===== config.mk =====
export PLATFORM = ihp-sg13g2
export DESIGN_NAME = z80_busarb
export DESIGN_NICKNAME = d
export VERILOG_FILES = /design/src/rtl/z80_busarb.sv
export SDC_FILE = /design/constraint.sdc
export NUM_CORES = 1
export LEC_CHECK = 0
export BUFFER_PORTS_ARGS = -buffer_cell sg13g2_buf_2
export CELL_PAD_IN_SITES_DETAIL_PLACEMENT = 1
export CELL_PAD_IN_SITES_GLOBAL_PLACEMENT = 2
export CORE_AREA = 30 30 93 96
export CTS_CLUSTER_SIZE = 5
export DETAILED_ROUTE_END_ITERATION = 8
export DIE_AREA = 0 0 123 126
export MAX_ROUTING_LAYER = Metal4
export PLACE_DENSITY_LB_ADDON = 0.1
export RECOVER_POWER = 100
export SYNTH_ARGS = -nofsm -noshare
export SYNTH_HDL_FRONTEND = slang
export SYNTH_SLANG_ARGS = --single-unit

===== constraint.sdc =====
create_clock -name clk -period 1.4 [get_ports clk]
set_clock_uncertainty 0.15 [all_clocks]
set_input_delay 0.14 -clock clk [delete_from_list [all_inputs] [get_ports clk]]
set_output_delay 0.14 -clock clk [all_outputs]
set_load 0.02 [all_outputs]

===== src/rtl/z80_busarb.sv =====
// Round-robin bus-request arbiter for the Z80 external bus (nBUSRQ/nBUSACK).
// Define Z80_BUSARB_FAIRGAP_EN to hold nBUSRQ high for GAP_CYCLES between tenures.
module z80_busarb #(
  parameter int NUM_MASTERS = 2,
  parameter int MAX_HOLD    = 64,
  parameter int GAP_CYCLES  = 4
) (
  input  logic                   clk,
  input  logic                   reset,
  input  logic [NUM_MASTERS-1:0] req,
  output logic [NUM_MASTERS-1:0] grant,
  output logic                   nBUSRQ,
  input  logic                   nBUSACK,
  output logic                   busy,
  output logic                   timeout
);

  localparam int PW = (NUM_MASTERS > 1) ? $clog2(NUM_MASTERS) : 1;
  localparam int HW = (MAX_HOLD > 0) ? $clog2(MAX_HOLD + 1) : 1;
  localparam int HOLD_LAST = (MAX_HOLD > 0) ? MAX_HOLD - 1 : 0;

  typedef enum logic [2:0] {
    S_IDLE, S_REQ, S_GRANT, S_RELEASE, S_GAP
  } state_t;

  state_t          state;
  logic [PW-1:0]   rr_ptr;
  logic [HW-1:0]   hold_cnt;
  logic [PW-1:0]   win;
  logic [PW-1:0]   lo_w;
  logic [PW-1:0]   hi_w;
  logic            hi_v;
  logic [PW-1:0]   nxt_ptr;
  logic            owner_req;
  logic            hold_end;

`ifdef Z80_BUSARB_FAIRGAP_EN
  localparam int GW = (GAP_CYCLES > 0) ? $clog2(GAP_CYCLES + 1) : 1;
  localparam int GAP_LAST = (GAP_CYCLES > 0) ? GAP_CYCLES - 1 : 0;
  logic [GW-1:0] gap_cnt;
`endif

  // Descending scan: last hit is the lowest index, so hi_w is
  // the first requester at/after rr_ptr and lo_w the wrap fallback.
  always_comb begin
    lo_w = '0;
    hi_w = '0;
    hi_v = 1'b0;
    for (int j = NUM_MASTERS - 1; j >= 0; j--) begin
      if (req[j]) begin
        lo_w = PW'(j);
        if (j >= int'(rr_ptr)) begin
          hi_w = PW'(j);
          hi_v = 1'b1;
        end
      end
    end
    win = hi_v ? hi_w : lo_w;
  end

  assign nxt_ptr   = (win == PW'(NUM_MASTERS - 1)) ? '0 : win + 1'b1;
  assign owner_req = |(req & grant);
  assign hold_end  = (MAX_HOLD != 0) && (hold_cnt == HW'(HOLD_LAST));

  always_ff @(posedge clk or posedge reset) begin
    if (reset) begin
      state    <= S_IDLE;
      rr_ptr   <= '0;
      hold_cnt <= '0;
      grant    <= '0;
      nBUSRQ   <= 1'b1;
      busy     <= 1'b0;
      timeout  <= 1'b0;
`ifdef Z80_BUSARB_FAIRGAP_EN
      gap_cnt  <= '0;
`endif
    end else begin
      timeout <= 1'b0;
      unique case (state)
        S_IDLE: begin
          if (|req) begin
            state  <= S_REQ;
            nBUSRQ <= 1'b0;
            busy   <= 1'b1;
          end
        end
        S_REQ: begin
          if (!nBUSACK) begin
            if (|req) begin
              grant    <= NUM_MASTERS'(1) << win;
              rr_ptr   <= nxt_ptr;
              hold_cnt <= '0;
              state    <= S_GRANT;
            end else begin
              nBUSRQ <= 1'b1;
              state  <= S_RELEASE;
            end
          end
        end
        S_GRANT: begin
          if (hold_cnt != {HW{1'b1}}) hold_cnt <= hold_cnt + 1'b1;
          if (!owner_req || hold_end) begin
            grant   <= '0;
            nBUSRQ  <= 1'b1;
            timeout <= owner_req;
            state   <= S_RELEASE;
          end
        end
        S_RELEASE: begin
          if (nBUSACK) begin
`ifdef Z80_BUSARB_FAIRGAP_EN
            gap_cnt <= '0;
            state   <= S_GAP;
`else
            busy    <= 1'b0;
            state   <= S_IDLE;
`endif
          end
        end
        default: begin
`ifdef Z80_BUSARB_FAIRGAP_EN
          if (gap_cnt >= GW'(GAP_LAST)) begin
            busy  <= 1'b0;
            state <= S_IDLE;
          end else begin
            gap_cnt <= gap_cnt + 1'b1;
          end
`else
          busy  <= 1'b0;
          state <= S_IDLE;
`endif
        end
      endcase
    end
  end

endmodule

Word-level counts from Yosys, hierarchy flattened
Index checks and enable logic that the tools add are counted.

cells by class
  add/subtract/negate cells = 2
  $mul = 0
  div/mod/pow operators = 0
  order comparisons = 1
  equality and inequality tests = 12
  shift-type cells = 1
  muxes and demuxes = 32
  bitwise gates (word level) = 3
  reductions and logical operators = 14

operators with widths
  cell                                              number
  two-way mux 7 bit                                 3
  two-way mux 1 bit                                 17
  inequality test 2 bit (second input constant)     7
  case mux 7 bit (2 select lines)                   1
  two-way mux 3 bit                                 4
  case mux 3 bit (4 select lines)                   1
  AND reduction 4 bit                               3
  adder 7 x 1 -> 7 bit (second input constant)      1
  == test 7 x 6 -> 1 bit (second input constant)    1
  inequality test 7 bit (second input constant)     1
  == test 3 x 2 -> 1 bit (second input constant)    2
  two-way mux 2 bit                                 3
  case mux 1 bit (3 select lines)                   2
  AND reduction 3 bit                               2
  OR reduction 2 bit                                3
  AND reduction 5 bit                               1
  case mux 2 bit (2 select lines)                   1
  == test 3 x 1 -> 1 bit (second input constant)    1
  logical NOT 3 bit                                 1
  nonzero test 3 bit                                1
  AND 2 bit                                         1
  NOT 1 bit                                         2
  nonzero test 2 bit                                1
  << shifter 1 x 1 -> 2 bit (first input constant)  1
  4 further kinds                                   4

storage, ports and cells
  bits in registers = 16
  latch bits = 0
  bits in writable memories = 0
  ROM bits = 0
  bits of input ports = 5
  output and inout bits = 5
  logic and storage cells = 72
  memories = 0

Depth between registers and ports, before layout
  word-level depth = 8
  depth in mapped cells = 5

Worst setup path before layout
OpenSTA, ideal clock, no wires.

  kind = reg2reg
  start = reg hold_cnt[2]
  end = reg state[0]
  library setup time = 0.118 ns
  data arrival time = 0.746 ns
  path slack = 0.385 ns
  stages on the path, launching flop included = 5
  path buffers = 0
  cells stage by stage = dfrbpq_1 nand4_1 or3_1 a221oi_1 nand2b_1

on the way
  word-level cells in the longest chain between the ends = 4

RTL lines
  item                                    RTL line  source
  start, declared                         28        logic [HW-1:0] hold_cnt;
  start signal, assigned                  101       if (hold_cnt != {HW{1'b1}}) hold_cnt <= hold_cnt + 1'b1;
  == test 7 x 6 -> 1 bit                  63        assign hold_end = (MAX_HOLD != 0) && (hold_cnt == HW'(HOLD_LAST));
  logical OR 1 bit                        102       if (!owner_req || hold_end) begin
  inequality test 2 bit (no source line)  n/a
  AND reduction 4 bit (no source line)    n/a
  end signal, assigned                    67        state <= S_IDLE;
  end signal, assigned                    106       state <= S_RELEASE;
  end signal, assigned                    116       state <= S_IDLE;
  end, declared                           26        state_t state;

No other way between the ends.
A chain may end at the register's enable or synchronous reset.

Worst setup path after layout
  start = in nBUSACK
  end = reg grant[1]

on the way
  word-level cells in the longest chain between the ends = 2

RTL lines
  item                                    RTL line  source
  start, declared                         13        input logic nBUSACK,
  inequality test 2 bit (no source line)  n/a
  AND reduction 4 bit (no source line)    n/a
  end signal, assigned                    90        grant <= NUM_MASTERS'(1) << win;
  end, declared                           11        output logic [NUM_MASTERS-1:0] grant,

No other way between the ends.

==> flow_summary.toml <==
[synthesis]
yosys_warnings = 1
syn_inst = 89
ys_seq_area_frac = 0.528
ys_seq_elements = 15
avgSynthCellArea_um2 = 15.6
synth.distinct_cells = 21
synth_nets = 94
synth_area_mm2 = 0.00139

[cts]
clock_latency_ns = 0.19
numClockSinks = 15
cts_buffers = 5
cts_tree = "done"
cts_resized = 0
post-cts-setup-buffers = 0
cts.path.max_buffers = 2
cts-root-buf = "buf_2"
clk_pin_slew_ns = 0.05
htreeDepth = 2

[layout]
final_cell_mix = "15 x dfrbpq_1, 13 x inv_1, 10 x nor2_1, 10 x buf_1"
final_common_cell = "dfrbpq_1"
final_nets = 114
regArea_um2 = 735
syn2layout_area_growth_pct = 10.2
fill_cells = 297
multi_input_area_um2 = 566
drive_above_1_share = 0.0741
fin_area_mm2 = 0.00153
diodes = 0

[floorplan]
die_y_um = 126
io-pin-count = 10
core_mm2 = 0.00401
die_w_um = 123
tap_cells = 0
dieArea_mm2 = 0.0155
num_rows = 17
start_util = 0.347

[route]
postRouteAntennaNets = 0
vias = 637
viasPerCell = 5.90
drcViolationCount = 0
wl_per_cell_um = 23.0
drtIter0Drc = 28
postRouteWirelength_um = 2490
dr.pass1.iters = 3

[placed_design]
dp_hpwl_um = 1940
portBuffers = 9
dpl_cell_area_mm2 = 0.00149
place_congestion = 0.595

[worst_setup_path]
worstPathRequired_ns = 1.32
cp_data_arrival_time_ns = 1.16
path_class = "in2reg"
rr_startpoint = "state[1]$_DFFE_PP0P_"
reg2reg_to = "hold_cnt[4]$_DFFE_PP0P_"
crit_chain = "dlygate4sd3_1 > buf_1 > nor2_1 > nand3b_1 > a22oi_1 > o21ai_1"
cp-end-kind = "flip-flop"
crit_path_start_kind = "primary input"
reg2reg_depth = 4
startpoint = "nBUSACK"
cpPeakStageDelay_ns = 0.36
path_delay_family = "buffers and inverters"
cpMaxStageDelayCell = "dlygate4sd3_1"
timing.critical_path.buf_inv = 2
path_max_fanout = 4
r2r_slack_ns = 0.19

[global_route]
overflow = 0
grt_start_max_net_pins = 9
grt_pass1_vias = 696
antenna_found_initial = 0
grt_use_total = 0.0339
grt_pass1_wl_um = 4060

[power_and_ir_drop]
p_int_uw = 949
p_seq_frac = 0.643
pwr-share-comb = 0.225
p_leak_uw = 0.148
power.density_mw_per_mm2 = 851
p_sw_uw = 356
swShare = 0.272
peakVddDrop_uv = 3950
clkPwrFrac = 0.132

[timing]
slew_headroom = 0.913
final-setup-viol-count = 0
drv_fanout = 0
final.period_utilization = 0.884
finalCriticalPeriod_ns = 1.24
hold_violations = 0
whs_ns = 0.0690
worst_pin_slew_ns = 0.219
setup-tns-final_ns = 0
rsz0062_at_grt = "no"
final-max-slew-violation-count = 0
fmax_ghz = 0.808

[hold_path]
whs_endpoint = "timeout$_DFF_PP0_"
hold_depth = 3
hold_path.class = "in2reg"
hold_start = "req[1]"

[job]
cap_violations = 0

[run_status]
status = "finished clean"
==> registers in the layout (all words and copies together) (netlist names) <==
name,count
state,2
timeout,1
grant,2
hold_cnt,7
busy,1
nBUSRQ,1
rr_ptr,1
==> kinds of logic after synthesis <==
family	Yosys count	synth area share
DFF	15	0.528
buffers and inverters	13	0.0574
AOI/OAI and AO/OA	19	0.130
muxes	1	0.0130
and+or+nand+nor	41	0.271
==> repair_timing <==
item,in CTS,in global routing
endpoints found under the hold margin,1,0
endpoints found under the setup margin,0,0
hold buffers,1,0
==> per-layer routing <==
metal	vias to the layer above	track usage	wire, um
Metal5	-	-	0
Metal4	0	0	0
Metal3	0	0.0407	1090
Metal2	285	0.0586	1400
Metal1	352	-	-
==> power by group through the flow <==
stage	registers, uW	logic, uW	clock network [uW]
3_5_place_dp	851	313	0
6_report	840	293	172
5_1_grt	851	343	194
4_1_cts	842	316	181
3_3_place_gp	848	318	0
2_1_floorplan	847	211	0
==> cell type report <==
cell class | instances | share of cell area
timing repair buffer | 14 | 0.0757
sequential | 15 | 0.479
clock buffer | 5 | 0.0296
inverter | 12 | 0.0426
multi-input combinational | 61 | 0.369
clock inverter | 1 | 0.00355
==> Yosys cell counts (all sizes together) <==
cell type / number / area share
a21oi: 8 / 0.052
dfrbpq: 15 / 0.53
and2: 2 / 0.013
nor3: 6 / 0.039
mux2: 1 / 0.013
nand3b: 2 / 0.018
nor2: 10 / 0.052
and4: 2 / 0.021
a22oi: 2 / 0.016
nand4: 1 / 0.0078
o21ai: 8 / 0.052
inv: 12 / 0.047
or3: 1 / 0.0091
nand2b: 4 / 0.026
nand2: 8 / 0.042
buf: 1 / 0.010
nor4: 2 / 0.023
nand3: 2 / 0.013
or2: 1 / 0.0065
a221oi: 1 / 0.010
==> worst register-to-register path, stage by stage, from the launching register on <==
cell      delay [ns]
dfrbpq_1        0.24
nand2b_1        0.22
nor2_1          0.21
mux2_1          0.21
nor2_1          0.06
==> through the flow <==
stage / total power, uW / utilization / setup slack, ns / instances
after floorplan: 1060 / - / 0.385 / 89
after global placement: 1170 / 0.371 / 0.236 / 101
after detailed placement: 1160 / 0.371 / 0.212 / 101
after CTS: 1340 / 0.388 / 0.155 / 108
after global routing: 1390 / 0.382 / 0.0886 / 108
final: 1310 / 0.382 / 0.163 / 108
==> worst max path at each step <==
stage                                          to  slack (ns)  cells past startpoint
after floorplan              state[0]$_DFFE_PP0P_        0.39                      4
after global placement    hold_cnt[4]$_DFFE_PP0P_        0.24                      4
after detailed placement  hold_cnt[4]$_DFFE_PP0P_        0.21                      4
after CTS                    grant[0]$_DFFE_PP0P_        0.16                      6
after global routing      hold_cnt[4]$_DFFE_PP0P_        0.09                      4
final                        grant[1]$_DFFE_PP0P_        0.16                      6
Power figures use the tool's default switching activity.
